File: src/rtl/seller_pkg.sv
// Shared types and constants for the coin-operated seller controllers.
package seller_pkg;

  typedef enum logic [1:0] {
    IDLE    = 2'd0,
    COLLECT = 2'd1,
    VEND    = 2'd2,
    CHANGE  = 2'd3
  } state_t;

  localparam int COIN_W = 3;

  localparam logic [COIN_W-1:0] HALF = 3'd1;
  localparam logic [COIN_W-1:0] ONE  = 3'd2;
  localparam logic [COIN_W-1:0] TWO  = 3'd4;

  localparam logic [1:0] CHG_HALF = 2'd1;
  localparam logic [1:0] CHG_ONE  = 2'd2;

endpackage

File: src/rtl/coin_decode.sv
// Maps the three coin pulse lines to a half-unit value; only one-hot inputs are legal.
module coin_decode
  import seller_pkg::*;
(
  input  logic              d1,
  input  logic              d2,
  input  logic              d3,
  output logic [COIN_W-1:0] value,
  output logic              legal,
  output logic              any
);

  always_comb begin
    value = '0;
    legal = 1'b0;
    case ({d3, d2, d1})
      3'b001: begin value = HALF; legal = 1'b1; end
      3'b010: begin value = ONE;  legal = 1'b1; end
      3'b100: begin value = TWO;  legal = 1'b1; end
      default: begin value = '0;  legal = 1'b0; end
    endcase
  end

  assign any = d1 | d2 | d3;

endmodule

File: src/rtl/vend_ctrl.sv
// Seller transaction controller: credit accumulation, product vend and coin-by-coin change payout.
//   state   | meaning
//   IDLE    | no credit held, waiting for the first coin
//   COLLECT | credit held, accepting coins / select / cancel
//   VEND    | one-cycle vend pulse in flight, next decides on change
//   CHANGE  | paying back credit over chg_req/chg_ack
module vend_ctrl #(
  parameter int PRICE_A    = 3,
  parameter int PRICE_B    = 5,
  parameter int CREDIT_W   = 4,
  parameter int MAX_CREDIT = 10
) (
  input  logic                clk,
  input  logic                rst,
  input  logic                d1,
  input  logic                d2,
  input  logic                d3,
  input  logic                sel_a,
  input  logic                sel_b,
  input  logic                cancel,
  input  logic                chg_ack,
  output logic                out_a,
  output logic                out_b,
  output logic                coin_rej,
  output logic                chg_req,
  output logic [1:0]          chg_val,
  output logic [CREDIT_W-1:0] credit,
  output logic                busy
);
  import seller_pkg::*;

  localparam logic [CREDIT_W-1:0] PA   = CREDIT_W'(PRICE_A);
  localparam logic [CREDIT_W-1:0] PB   = CREDIT_W'(PRICE_B);
  localparam logic [CREDIT_W:0]   MAXC = (CREDIT_W+1)'(MAX_CREDIT);

  state_t              state;
  logic [COIN_W-1:0]   coin_val;
  logic                coin_legal;
  logic                coin_any;
  logic [CREDIT_W:0]   sum;
  logic                coin_fits;
  logic                has_credit;
  logic [1:0]          chg_pick;

  coin_decode u_coin_decode (
    .d1    (d1),
    .d2    (d2),
    .d3    (d3),
    .value (coin_val),
    .legal (coin_legal),
    .any   (coin_any)
  );

  assign sum        = {1'b0, credit} + (CREDIT_W+1)'(coin_val);
  assign coin_fits  = coin_legal && (sum <= MAXC);
  assign has_credit = (credit != '0);
  // Largest change coin that does not exceed the remaining credit.
  assign chg_pick   = (credit >= CREDIT_W'(2)) ? CHG_ONE : CHG_HALF;

  always_ff @(posedge clk) begin
    if (!rst) begin
      state    <= IDLE;
      credit   <= '0;
      out_a    <= 1'b0;
      out_b    <= 1'b0;
      coin_rej <= 1'b0;
      chg_req  <= 1'b0;
      chg_val  <= '0;
      busy     <= 1'b0;
    end else begin
      out_a    <= 1'b0;
      out_b    <= 1'b0;
      coin_rej <= 1'b0;
      case (state)
        IDLE, COLLECT: begin
          if (has_credit && cancel) begin
            state    <= CHANGE;
            busy     <= 1'b1;
            chg_req  <= 1'b1;
            chg_val  <= chg_pick;
            coin_rej <= coin_any;
          end else if (has_credit && sel_a && credit >= PA) begin
            state    <= VEND;
            busy     <= 1'b1;
            out_a    <= 1'b1;
            credit   <= credit - PA;
            coin_rej <= coin_any;
          end else if (has_credit && sel_b && credit >= PB) begin
            state    <= VEND;
            busy     <= 1'b1;
            out_b    <= 1'b1;
            credit   <= credit - PB;
            coin_rej <= coin_any;
          end else if (coin_fits) begin
            state  <= COLLECT;
            credit <= sum[CREDIT_W-1:0];
          end else begin
            coin_rej <= coin_any;
          end
        end
        VEND: begin
          coin_rej <= coin_any;
          if (has_credit) begin
            state   <= CHANGE;
            chg_req <= 1'b1;
            chg_val <= chg_pick;
          end else begin
            state <= IDLE;
            busy  <= 1'b0;
          end
        end
        CHANGE: begin
          coin_rej <= coin_any;
          if (chg_req) begin
            if (chg_ack) begin
              credit  <= credit - CREDIT_W'(chg_val);
              chg_req <= 1'b0;
              chg_val <= '0;
            end
          end else if (has_credit) begin
            chg_req <= 1'b1;
            chg_val <= chg_pick;
          end else begin
            state <= IDLE;
            busy  <= 1'b0;
          end
        end
        default: begin
          state <= IDLE;
          busy  <= 1'b0;
        end
      endcase
    end
  end

endmodule
File: config.mk
export PLATFORM = ihp-sg13g2
export DESIGN_NAME = vend_ctrl
export DESIGN_NICKNAME = d
export VERILOG_FILES = /design/src/rtl/seller_pkg.sv /design/src/rtl/coin_decode.sv /design/src/rtl/vend_ctrl.sv
export SDC_FILE = /design/constraint.sdc
export NUM_CORES = 1
export LEC_CHECK = 0
export ABC_AREA = 1
export BUFFER_PORTS_ARGS = -buffer_cell sg13g2_buf_2
export CAP_MARGIN = 0
export CORE_MARGIN = 25
export CORE_UTILIZATION = 47
export CTS_CLUSTER_DIAMETER = 80
export DETAILED_ROUTE_END_ITERATION = 12
export PLACE_DENSITY = 0.68
export SETUP_SLACK_MARGIN = 0.05
export SLEW_MARGIN = 10
export SYNTH_ARGS = -nofsm -noshare
export SYNTH_HDL_FRONTEND = slang
export SYNTH_SLANG_ARGS = --single-unit
File: constraint.sdc
create_clock -name clk -period 2.4 [get_ports clk]
set_clock_uncertainty 0.15 [all_clocks]
set_input_delay 0.48 -clock clk [delete_from_list [all_inputs] [get_ports clk]]
set_output_delay 0.48 -clock clk [all_outputs]
set_load 0.01 [all_outputs]
# After elaboration in Yosys (flattened, before gate mapping)
# Index checks and enable logic that the tools add are counted.
dict set report word_totals {
  reg_bits 13
}
dict set report op_classes {
  n_bitwise 4
  n_addsub 4
  n_reduce_logical 19
  muxes 42
  eq_ne 17
  order_cmp 4
}
# operator count
set op_table {}
lappend op_table {{2-bit two-way mux} 12}
lappend op_table {{4-bit two-way mux} 6}
lappend op_table {{1-bit two-way mux} 17}
lappend op_table {{2-bit inequality test (second input constant)} 7}
lappend op_table {{2-bit case mux with 3 select lines} 2}
lappend op_table {{3-bit case mux with 3 select lines} 1}
lappend op_table {{4-bit by 2-bit greater-or-equal comparator with 1-bit output (second input constant)} 2}
lappend op_table {{4-bit inequality test (second input constant)} 2}
lappend op_table {{4-bit case mux with 2 select lines} 1}
lappend op_table {{1-bit logical AND} 6}
lappend op_table {{1-bit case mux with 3 select lines} 2}
lappend op_table {{2-bit AND reduction} 3}
lappend op_table {{3-bit OR reduction} 2}
lappend op_table {{4-bit by 3-bit adder with 5-bit output} 1}
lappend op_table {{5-bit by 4-bit <= comparator with 1-bit output (second input constant)} 1}
lappend op_table {{5-bit inequality test (second input constant)} 1}
lappend op_table {{5-bit AND reduction} 1}
lappend op_table {{2-bit == test (second input constant)} 2}
lappend op_table {{4-bit by 3-bit greater-or-equal comparator with 1-bit output (second input constant)} 1}
lappend op_table {{4-bit nonzero test} 1}
lappend op_table {{2-bit OR reduction} 2}
lappend op_table {{4-bit OR reduction} 1}
lappend op_table {{4-bit by 2-bit subtractor with 4-bit output} 1}
lappend op_table {{4-bit by 2-bit subtractor with 4-bit output (second input constant)} 1}
lappend op_table {{12 further kinds} 14}

# Depth between registers and ports, before layout
# Gate-level depths: netlist of the first run.
dict set report logic_depth {
  ltp_word 10
  mapped_depth 14
  mapped_depth_nobuf 14
}

# By module
# A second synthesis of the first run with hierarchy kept.
dict set report unflattened {
  cells_unflattened 168
  hier_area_um2 1944.9
}
# mod instances area_each_um2 cells_each seq_area_each_um2
set by_module_without_submodules {}
lappend by_module_without_submodules {vend_ctrl 1 1859.6 157 636.9}
lappend by_module_without_submodules {coin_decode 1 85.3 11 0.0}

# Worst setup path before layout of the first run
# OpenSTA, ideal clock, no wires.
dict set report synth_path {
  path_type {input to register}
  start {input d1}
  end {register credit[1]}
  setup_time_ns 0.126
  required_ns 2.124
  arrival_time_ns 1.280
  setup_slack_ns 0.844
  path_stages 12
  n_path_buf 0
  path_cell_list {inv_4 nand3_1 xnor2_1 nand2b_1 nand3_1 nand2_1 nand2_2 nand2_2 nand2_2 inv_2 nor2_1 nor3_2}
}
dict set report synth_via {
  elab_chain_len 8
}
# item line
set synth_rtl {}
lappend synth_rtl {{start, declared} vend_ctrl.sv:15} ;# input logic d1,
lappend synth_rtl {{branches (longest 8 deep; another with 4-bit by 3-bit adder with 5-bit output)} --}
lappend synth_rtl {{end signal, assigned} vend_ctrl.sv:86} ;# credit <= credit - PA;
lappend synth_rtl {{end signal, assigned} vend_ctrl.sv:92} ;# credit <= credit - PB;
lappend synth_rtl {{end signal, assigned} vend_ctrl.sv:96} ;# credit <= sum[CREDIT_W-1:0];
lappend synth_rtl {{end, declared} vend_ctrl.sv:27} ;# output logic [CREDIT_W-1:0] credit,
# Several ways; the timed one is not identified. The select of a mux whose other input is x is not followed.
# A chain may end at the register's enable or synchronous reset.

# Worst setup path in the final report of the first run
dict set report layout_path {
  start {input d1}
  end {register credit[0]}
}
# Same word-level chain as after synthesis.

==> out/summary.txt, run 1 <==
wl on Metal2 - 1.925 mm
well-tap cell count - 0
worst path cell trace - buf_2, inv_4, nand3b_1, nor2_2, inv_1, o21ai_1, nand2b_1, nand3_1, nand2_1, nand2_2, nand2_2, nand2_2, inv_2, nor2_1, nor3_2
Starting Density - 0.5094
Critical Path Source Type - input port
root buffer cell - buf_2
critical path arrival - 1.50 ns
worst hold slack - 0.1711 ns
WL/cell - 18.34 um
most frequent CP cell - nand2_2
gp weighted congestion - 0.4792
# Max-Cap Violations - 0
Post-DP HPWL - 3.159 mm
CP Class - in2reg
sequential fraction of the synthesis area - 0.3238
Die Wd - 114.7 um
Metal4 WL - 22 um
CTS tree - built
min-delay worst type - reg2reg
CTS Sinks - 13
Area Overhead vs Synth - 13.47%
leading area contributor after synthesis - dfrbpq_1
Cell Area, Synth - 1967 um2
status - completed
vias per cell - 5.305
commonest non-fill, non-tap cell in the layout - nand2_1
largest net degree at the start of global routing - 9
Ys Warns - 1
Worst setup startpoint - d1
top post-synthesis cells by area - dfrbpq_1 32%, nand2_1 11%, a21oi_1 8.3%, nor2_1 7.0%, inv_1 5.8%
Iteration-0 DRC Markers - 38
hold_sp - busy
RR Startpoint - credit[0]
I/O pins - 20
flops & latches, synth - 13
syn_area_per_cell - 11.78 um2
WL Metal3 - 1.776 mm
most frequent cells in the layout - 31 x nand2_1, 22 x inv_1, 22 x buf_2
TritonCTS buffer count - 3
Worst VDD drop - 2.855 mV
GRT Resource Usage Total - 0.04248
Setup Buffers After CTS - 0
CTS resizes - 0
Leakage Power - 100.8 nW
Post-Route WL - 3.724 mm
Worst Tran Pin Value - 0.2116 ns
Fin. Hold Viols - 0
Syn Inst Count - 167
Vias - 1077
crit-path max FO - 5
vias in the first global route - 1138
hold-fix buffers at CTS - 0
initial antenna violation count - 0
gr ovfl total - 0
core footprint - 3861 um2
library cells used by synthesis - 25
RSZ-0062 raised after global routing - no
clock latency at the later pin of the worst-skew pair - 0.17 ns
setup TNS - 0 ns
Worst setup EP type - flop
Pins Over Slew Limit - 0
min Tclk post-route - 1.591 ns
# rows - 16
first-pass GRT wire length - 6.300 mm
Final ANT Viol Nets - 0
Slew HR - 0.9156
fmax - 628.6 MHz
FF+latch area - 636.9 um2
Die Area - 13150 um2
ANT cells - 0
max-fanout violation count - 0
DRC viols - 0
1st-pass router iterations - 4
clock-pin slew on the worst setup and hold paths - 0.08 ns
multi-input logic area - 1112 um2
CP max stage delay - 0.14 ns
Critical Path RT - 2.31 ns
Buffers on Ports - 19
Die H - 114.7 um
Power Dens Cells - 432.8 nW/um2
clk buf depth - 2
# setup viols final - 0
layout cell share with drive strength beyond 1 - 0.1872
Fill cells - 263
number of H-tree levels - 1
Slowest-stage cell, CP - nand3b_1
post-synth top area share - 0.3238
# nets final - 213
crit share post-route - 0.6629
## area by class of cell
| type | instances | area share |
|---|---|---|
| tie | 13 | 0.04228 |
| clock inverter | 1 | 0.002439 |
| multi-input combinational | 124 | 0.4984 |
| inverter | 26 | 0.06911 |
| timing repair buffer | 23 | 0.09024 |
| clock buffer | 3 | 0.01220 |
| sequential | 13 | 0.2854 |
## flip-flops by register name, summed over array words and instances (netlist names)
register / flops
credit: 4
coin_rej: 1
chg_val: 2
out_a: 1
out_b: 1
state: 2
busy: 1
chg_req: 1
## where the power goes
part | switching, mW | internal [mW]
clock network | 0.0437 | 0.0264
registers | 0.0394 | 0.382
logic | 0.290 | 0.184
total | 0.373 | 0.593
## per-stage QoR
stage / std cells / power (mW) / setup slack (ns) / instance area, um2 / util
2_1_floorplan: 179 / 0.7864 / 0.8441 / 2054 / -
5_1_grt: 203 / 1.050 / 0.6465 / 2232 / 0.5780
3_5_place_dp: 199 / 0.9006 / 0.6184 / 2199 / 0.5695
4_1_cts: 203 / 0.9700 / 0.8178 / 2232 / 0.5780
3_3_place_gp: 199 / 0.8958 / 0.6786 / 2199 / 0.5695
6_report: 203 / 0.9660 / 0.8091 / 2232 / 0.5780
## path summary, 6_finish.rpt
| check | endpoint | slack, ns | cells after the start |
|---|---|---|---|
| max | credit[0] | 0.81 | 15 |
| min | busy | 0.17 | 2 |
| max reg2reg | credit[0] | 0.83 | 11 |
| min reg2reg | busy | 0.17 | 2 |
## cells by family (layout without fill, tap and decap cells)
| family | after synthesis | after routing | share of synthesized area |
|---|---|---|---|
| AO/OA/AOI/OAI | 34 | 34 | 0.1651 |
| XOR/XNOR | 4 | 4 | 0.02952 |
| buffers and inverters | 29 | 53 | 0.1070 |
| flip-flops | 13 | 13 | 0.3238 |
| other | 1 | 13 | 0.003690 |
| AND/OR/NAND/NOR | 86 | 86 | 0.3709 |
## metal layers
layer	GRT usage	vias to the layer above	share of wire
Metal5	0	-	0
Metal4	0	0	0.0059
Metal3	0.07568	12	0.48
Metal2	0.09638	463	0.52
Metal1	-	602	-
## cells in the mapped netlist (all sizes together)
cell	instances
nand2	36
inv	26
nor2	23
a21oi	18
dfrbpq	13
o21ai	11
nand3	7
nor3	7
nor2b	6
nand2b	4
xnor2	4
buf	3
a21o	2
a22oi	2
a221oi	1
and3	1
nand3b	1
nand4	1
tiehi	1
## critical path: cells and delay by family
family | cells | cell delay [ns]
simple gates | 10 | 0.75
buf+inv | 4 | 0.21
compound gates | 1 | 0.07
No activity file was read; power rests on OpenSTA's default activity.
==> run 2, diff against run 1 <==
clock period = 1.6 ns   (was 2.4 ns; I/O delays follow)
==> out/summary.txt, run 2 (synthesis results as in run 1) <==
CTS Sinks - 13 (unchanged)
Comb power frac - 0.509 (+0.018)
WL Metal3 - 1.869 mm (+5.2%)
max reg flops - 4 (unchanged)
crit-path max FO - 8 (+3)
commonest non-fill, non-tap cell in the layout - nand2_1
Power Dens Cells - 650.5 nW/um2 (+50%)
Leakage Power - 102.1 nW (+1.3%)
Top Registers - credit: 4 flops, chg_val: 2 flops, state: 2 flops
Seq pwr share - 0.421 (-0.015)
Metal4 WL - 60 um (+170%)
max-fanout violation count - 0 (unchanged)
number of H-tree levels - 1 (unchanged)
# rows - 16 (unchanged)
clk buf depth - 2 (unchanged)
Die Area - 13150 um2 (unchanged)
Die H - 114.7 um (unchanged)
core footprint - 3861 um2 (unchanged)
total power - 1.518 mW (+57%)
Buffers on Ports - 19 (unchanged)
Worst Tran Pin Value - 0.1875 ns (-0.02415 ns)
TritonCTS buffer count - 3 (unchanged)
CP Class - reg2reg
Internal - 0.9239 mW (+56%)
largest net degree at the start of global routing - 9 (unchanged)
vias per cell - 5.242 (-1.2%)
hold-fix buffers at CTS - 0 (unchanged)
Fin. Hold Viols - 0 (unchanged)
RSZ-0062 raised after global routing - yes
root buffer cell - buf_2
crit share post-route - 0.9249
Worst VDD drop - 8.089 mV (+180%)
Post-DP HPWL - 3.324 mm (+5.2%)
layout cell share with drive strength beyond 1 - 0.2000 (+0.01281)
GRT Resource Usage Total - 0.04465 (+0.002168)
min Tclk post-route - 1.480 ns
Starting Density - 0.5094 (unchanged)
Critical Path RT - 1.51 ns (-0.80 ns)
Vias - 1127 (+4.6%)
ANT cells - 0 (unchanged)
final instance area - 2333 um2 (+4.6%)
Critical Path Source Type - flop
min-delay worst type - in2reg
I/O pins - 20 (unchanged)
wl on Metal2 - 2.204 mm (+14%)
WL/cell - 19.23 um (+4.8%)
switching pwr - 0.5937 mW (+59%)
vias in the first global route - 1105 (-2.9%)
well-tap cell count - 0 (unchanged)
Fill cells - 238 (-9.5%)
clock-pin slew on the worst setup and hold paths - 0.08 ns (about the same)
Post-Route WL - 4.134 mm (+11%)
critical path arrival - 1.39 ns (-0.11 ns)
clock latency at the later pin of the worst-skew pair - 0.18 ns (about the same)
# nets final - 225 (+5.6%)
Area after DPL - 2221 um2 (+0.99%)
Area Overhead vs Synth - 18.63%
Die Wd - 114.7 um (unchanged)
Clock power frac - 0.070 (-0.003)
status - completed
switch share - 0.3912 (+0.004761)
# Max-Cap Violations - 0 (unchanged)
Final ANT Viol Nets - 0 (unchanged)
DRC viols - 0 (unchanged)
# setup viols final - 0 (unchanged)
Slew HR - 0.9252 (+0.009631)
gr ovfl total - 0 (unchanged)
fmax - 675.8 MHz
gp weighted congestion - 0.4795 (about the same)
1st-pass router iterations - 4 (unchanged)
most frequent cells in the layout - 31 x nand2_1, 22 x inv_1, 22 x buf_2
Worst setup EP type - flop
Iteration-0 DRC Markers - 47 (+24%)
initial antenna violation count - 0 (unchanged)
CTS tree - built
Largest Register - credit
first-pass GRT wire length - 6.458 mm (+2.5%)
Pins Over Slew Limit - 0 (unchanged)
## run 2: cell types whose count changed in the layout (fill, tap and decap cells not counted), sizes merged
cell / delta
buf: +12
## run 2: worst paths after layout
kind	from	cells after the start	to	slack [ns]
worst max-delay path	credit[0]	10	credit[0]	0.12
worst min-delay path	rst	3	credit[3]	0.16
worst max register to register	credit[0]	10	credit[0]	0.12
worst min register to register	busy	2	busy	0.18
## run 2: worst max-delay path, stage by stage, from the launching register on
cell and delay (ns):
dfrbpq_2 0.25, nor2_2 0.12, nor2_2 0.06, o21ai_1 0.18, nand2_2 0.16, inv_2 0.06
nand2_1 0.05, o21ai_1 0.05, a21oi_1 0.09, nor2b_1 0.10, nor3_2 0.09
## run 2: final cells by class
type | count | area, um2 | area share
clock buffers | 3 | 27.22 | 0.01166
flip-flops and latches | 13 | 642.3 | 0.2753
inverters | 26 | 154.2 | 0.06610
clock inverters | 1 | 5.443 | 0.002333
tie cells | 13 | 94.35 | 0.04044
repair buffers | 35 | 288.5 | 0.1236
multi-input cells | 124 | 1121 | 0.4806
## run 2: what timing repair did
action / 4_1_cts / 5_1_grt
setup endpoints to repair: 0 / 8
gates resized for setup: 0 / 5
setup buffers: 0 / 9
## run 2: metrics by stage
step | TNS, ns | worst slack [ns] | util | std cells | hold WS [ns]
after global routing | -0.001848 | -0.001848 | 0.6043 | 215 | 0.1429
after detailed placement | 0 | 0.001437 | 0.5752 | 202 | 0.1577
after global placement | 0 | 0.02968 | 0.5752 | 202 | 0.1471
after CTS | 0 | 0.06080 | 0.5836 | 206 | 0.1495
final | 0 | 0.1202 | 0.6043 | 215 | 0.1592
after floorplan | 0 | 0.2041 | - | 179 | 0.1350
## run 2: power by group through the flow
stage | Combinational, mW | Sequential [mW] | Clock [mW]
2_1_floorplan | 0.535 | 0.644 | 0
6_report | 0.772 | 0.639 | 0.107
5_1_grt | 0.874 | 0.651 | 0.121
3_3_place_gp | 0.709 | 0.642 | 0
3_5_place_dp | 0.720 | 0.647 | 0
4_1_cts | 0.728 | 0.637 | 0.111
## run 2: routing by layer
metal,vias to the layer above,track usage,share of wire
Metal2,484,0.1075,0.53
Metal4,0,0,0.015
Metal1,629,-,-
Metal5,-,0,0
Metal3,14,0.07484,0.45
==> run 3, diff against run 2 <==
CORE_AREA = 25 25 88 91   (was not set)
CORE_MARGIN = not set   (was 25)
CORE_UTILIZATION = not set   (was 47)
CTS_BUF_LIST = sg13g2_buf_8   (was not set)
DIE_AREA = 0 0 113 116   (was not set)
PLACE_DENSITY = 0.73   (was 0.68)
==> out/summary.txt, run 3 (synthesis results as in run 1) <==
status - completed
ANT cells - 0 (unchanged)
Post-Route WL - 4.069 mm (-1.6%)
fin worst setup slack - 0.02881 ns (-0.09135 ns)
Largest Register - credit
hold-fix buffers at CTS - 0 (unchanged)
Worst Tran Pin Value - 0.2128 ns (+0.02536 ns)
vias in the first global route - 1109 (+0.36%)
Die Area - 13110 um2 (-0.35%)
initial antenna violation count - 0 (unchanged)
hold-critical path depth - 2 (-1)
dpl cells - 202 (unchanged)
Core Util, Final - 0.6136 (+0.009252)
Final ANT Viol Nets - 0 (unchanged)
core footprint - 4010 um2 (+3.9%)
vias per cell - 5.607 (+7.0%)
Die Wd - 113 um (-1.5%)
Iteration-0 DRC Markers - 69 (+47%)
Critical Path Source Type - input port
number of H-tree levels - 1 (unchanged)
Area Overhead vs Synth - 25.09%
DR top layer - Metal4
Pins Over Slew Limit - 0 (unchanged)
root buffer cell - buf_8
TritonCTS buffer count - 3 (unchanged)
max reg flops - 4 (unchanged)
gp weighted congestion - 0.4881 (+1.8%)
Area after DPL - 2221 um2 (unchanged)
Fill cells - 238 (unchanged)
Power Dens Cells - 660.7 nW/um2 (+1.6%)
# rows - 17 (+1)
Fin. Hold Viols - 0 (unchanged)
max-fanout violation count - 0 (unchanged)
first-pass GRT wire length - 6.264 mm (-3.0%)
I/O pins - 20 (unchanged)
Starting Density - 0.4905 (-0.01890)
Die H - 116 um (+1.1%)
worst hold slack - 0.1582 ns (-0.0009730 ns)
Non-Filler Instances - 211 (-1.9%)
wl on Metal2 - 2.258 mm (+2.5%)
gr ovfl total - 0 (unchanged)
Buffers on Ports - 19 (unchanged)
multi-input logic area - 1134 um2 (+1.1%)
1st-pass router iterations - 4 (unchanged)
clock-pin slew on the worst setup and hold paths - 0.03 ns (-0.05 ns)
well-tap cell count - 0 (unchanged)
Worst setup EP type - flop
total power - 1.625 mW (+7.1%)
# setup viols final - 0 (unchanged)
Vias - 1183 (+5.0%)
Leakage Power - 108.1 nW (+5.8%)
commonest non-fill, non-tap cell in the layout - nand2_1
worst flop-to-flop path endpoint - credit[2]
fmax - 636.5 MHz (-5.8%)
Critical Path RT - 1.46 ns (-0.05 ns)
RR Startpoint - credit[1]
Worst VDD drop - 12.54 mV (+55%)
Slew HR - 0.9151 (-0.01011)
min-delay worst type - reg2reg
DRC viols - 0 (unchanged)
pre-CTS WS - -0.02910 ns (-0.03054 ns)
largest net degree at the start of global routing - 9 (unchanged)
# Max-Cap Violations - 0 (unchanged)
clock latency at the later pin of the worst-skew pair - 0.13 ns (-0.05 ns)
most frequent cells in the layout - 31 x nand2_1, 20 x inv_1, 18 x a21oi_1
crit share post-route - 0.9820 (+0.05709)
min Tclk post-route - 1.571 ns (+0.09135 ns)
Metal4 WL - 283 um (+370%)
clk buf depth - 2 (unchanged)
number of cells on the worst reg-to-reg path - 11 (+1)
setup TNS - 0 ns (unchanged)
WL Metal3 - 1.527 mm (-18%)
CTS tree - built
FF+latch area - 636.9 um2 (-0.85%)
RSZ-0062 raised after global routing - yes
Post-DP HPWL - 3.233 mm (-2.7%)
worst reg2reg setup slack - 0.07 ns (-0.05 ns)
crit-path max FO - 5 (-3)
layout cell share with drive strength beyond 1 - 0.2180 (+0.01801)
CP Class - in2reg
WHS Endpoint - state[0]
CTS Sinks - 13 (unchanged)
critical path arrival - 1.43 ns (+0.04 ns)
Top Registers - credit: 4 flops, chg_val: 2 flops, state: 2 flops
# nets final - 221 (-1.8%)
hold_sp - state[0]
WL/cell - 19.28 um (+0.29%)
final instance area - 2460 um2 (+5.4%)
GRT Resource Usage Total - 0.04204 (-0.002616)
-- run 3: changes by cell type in the layout (fill, tap and decap cells not counted), sizes merged --
cell	previous run	this run
buf	38	34
-- run 3: worst max-delay path by stage --
stage | from | endpoint
finish | d1 | credit[2]
global route | d1 | credit[3]
detailed placement | d1 | credit[1]
floorplan | d1 | credit[1]
CTS | d1 | credit[1]
global placement | d1 | credit[1]
-- run 3: what timing repair did --
action                                  4_1_cts  5_1_grt
gates resized for setup                       0       17
endpoints found under the setup margin        0        5
setup buffers                                 0        5
-- run 3: final cells by class --
cell class | instances | area share
clock buffers | 3 | 0.02876
clock inverters | 1 | 0.002212
inverters | 26 | 0.07006
multi-input cells | 124 | 0.4609
flip-flops and latches | 13 | 0.2588
tie cells | 13 | 0.03835
repair buffers | 31 | 0.1409
-- run 3: worst max-delay path: stages --
cell and delay (ns):
buf_16 0.06, inv_8 0.02, nand3b_1 0.16, nor2_2 0.13, buf_1 0.10, nor2_2 0.04, nand2_1 0.05, nand3_1 0.09
nand2_1 0.06, nand2_2 0.08, nand2_2 0.04, nand2_2 0.10, o21ai_1 0.13, nor2_1 0.05
-- run 3: power breakdown --
part / switching (mW) / total (mW) / internal [mW]
Combinational: 0.456 / 0.767 / 0.311
Clock: 0.0772 / 0.217 / 0.140
Sequential: 0.0622 / 0.641 / 0.579
-- run 3: metal layers --
layer / global-route usage / vias up
Metal1: - / 630
Metal2: 0.1118 / 498
Metal3: 0.06131 / 55
Metal4: 0 / 0
Metal5: 0 / -
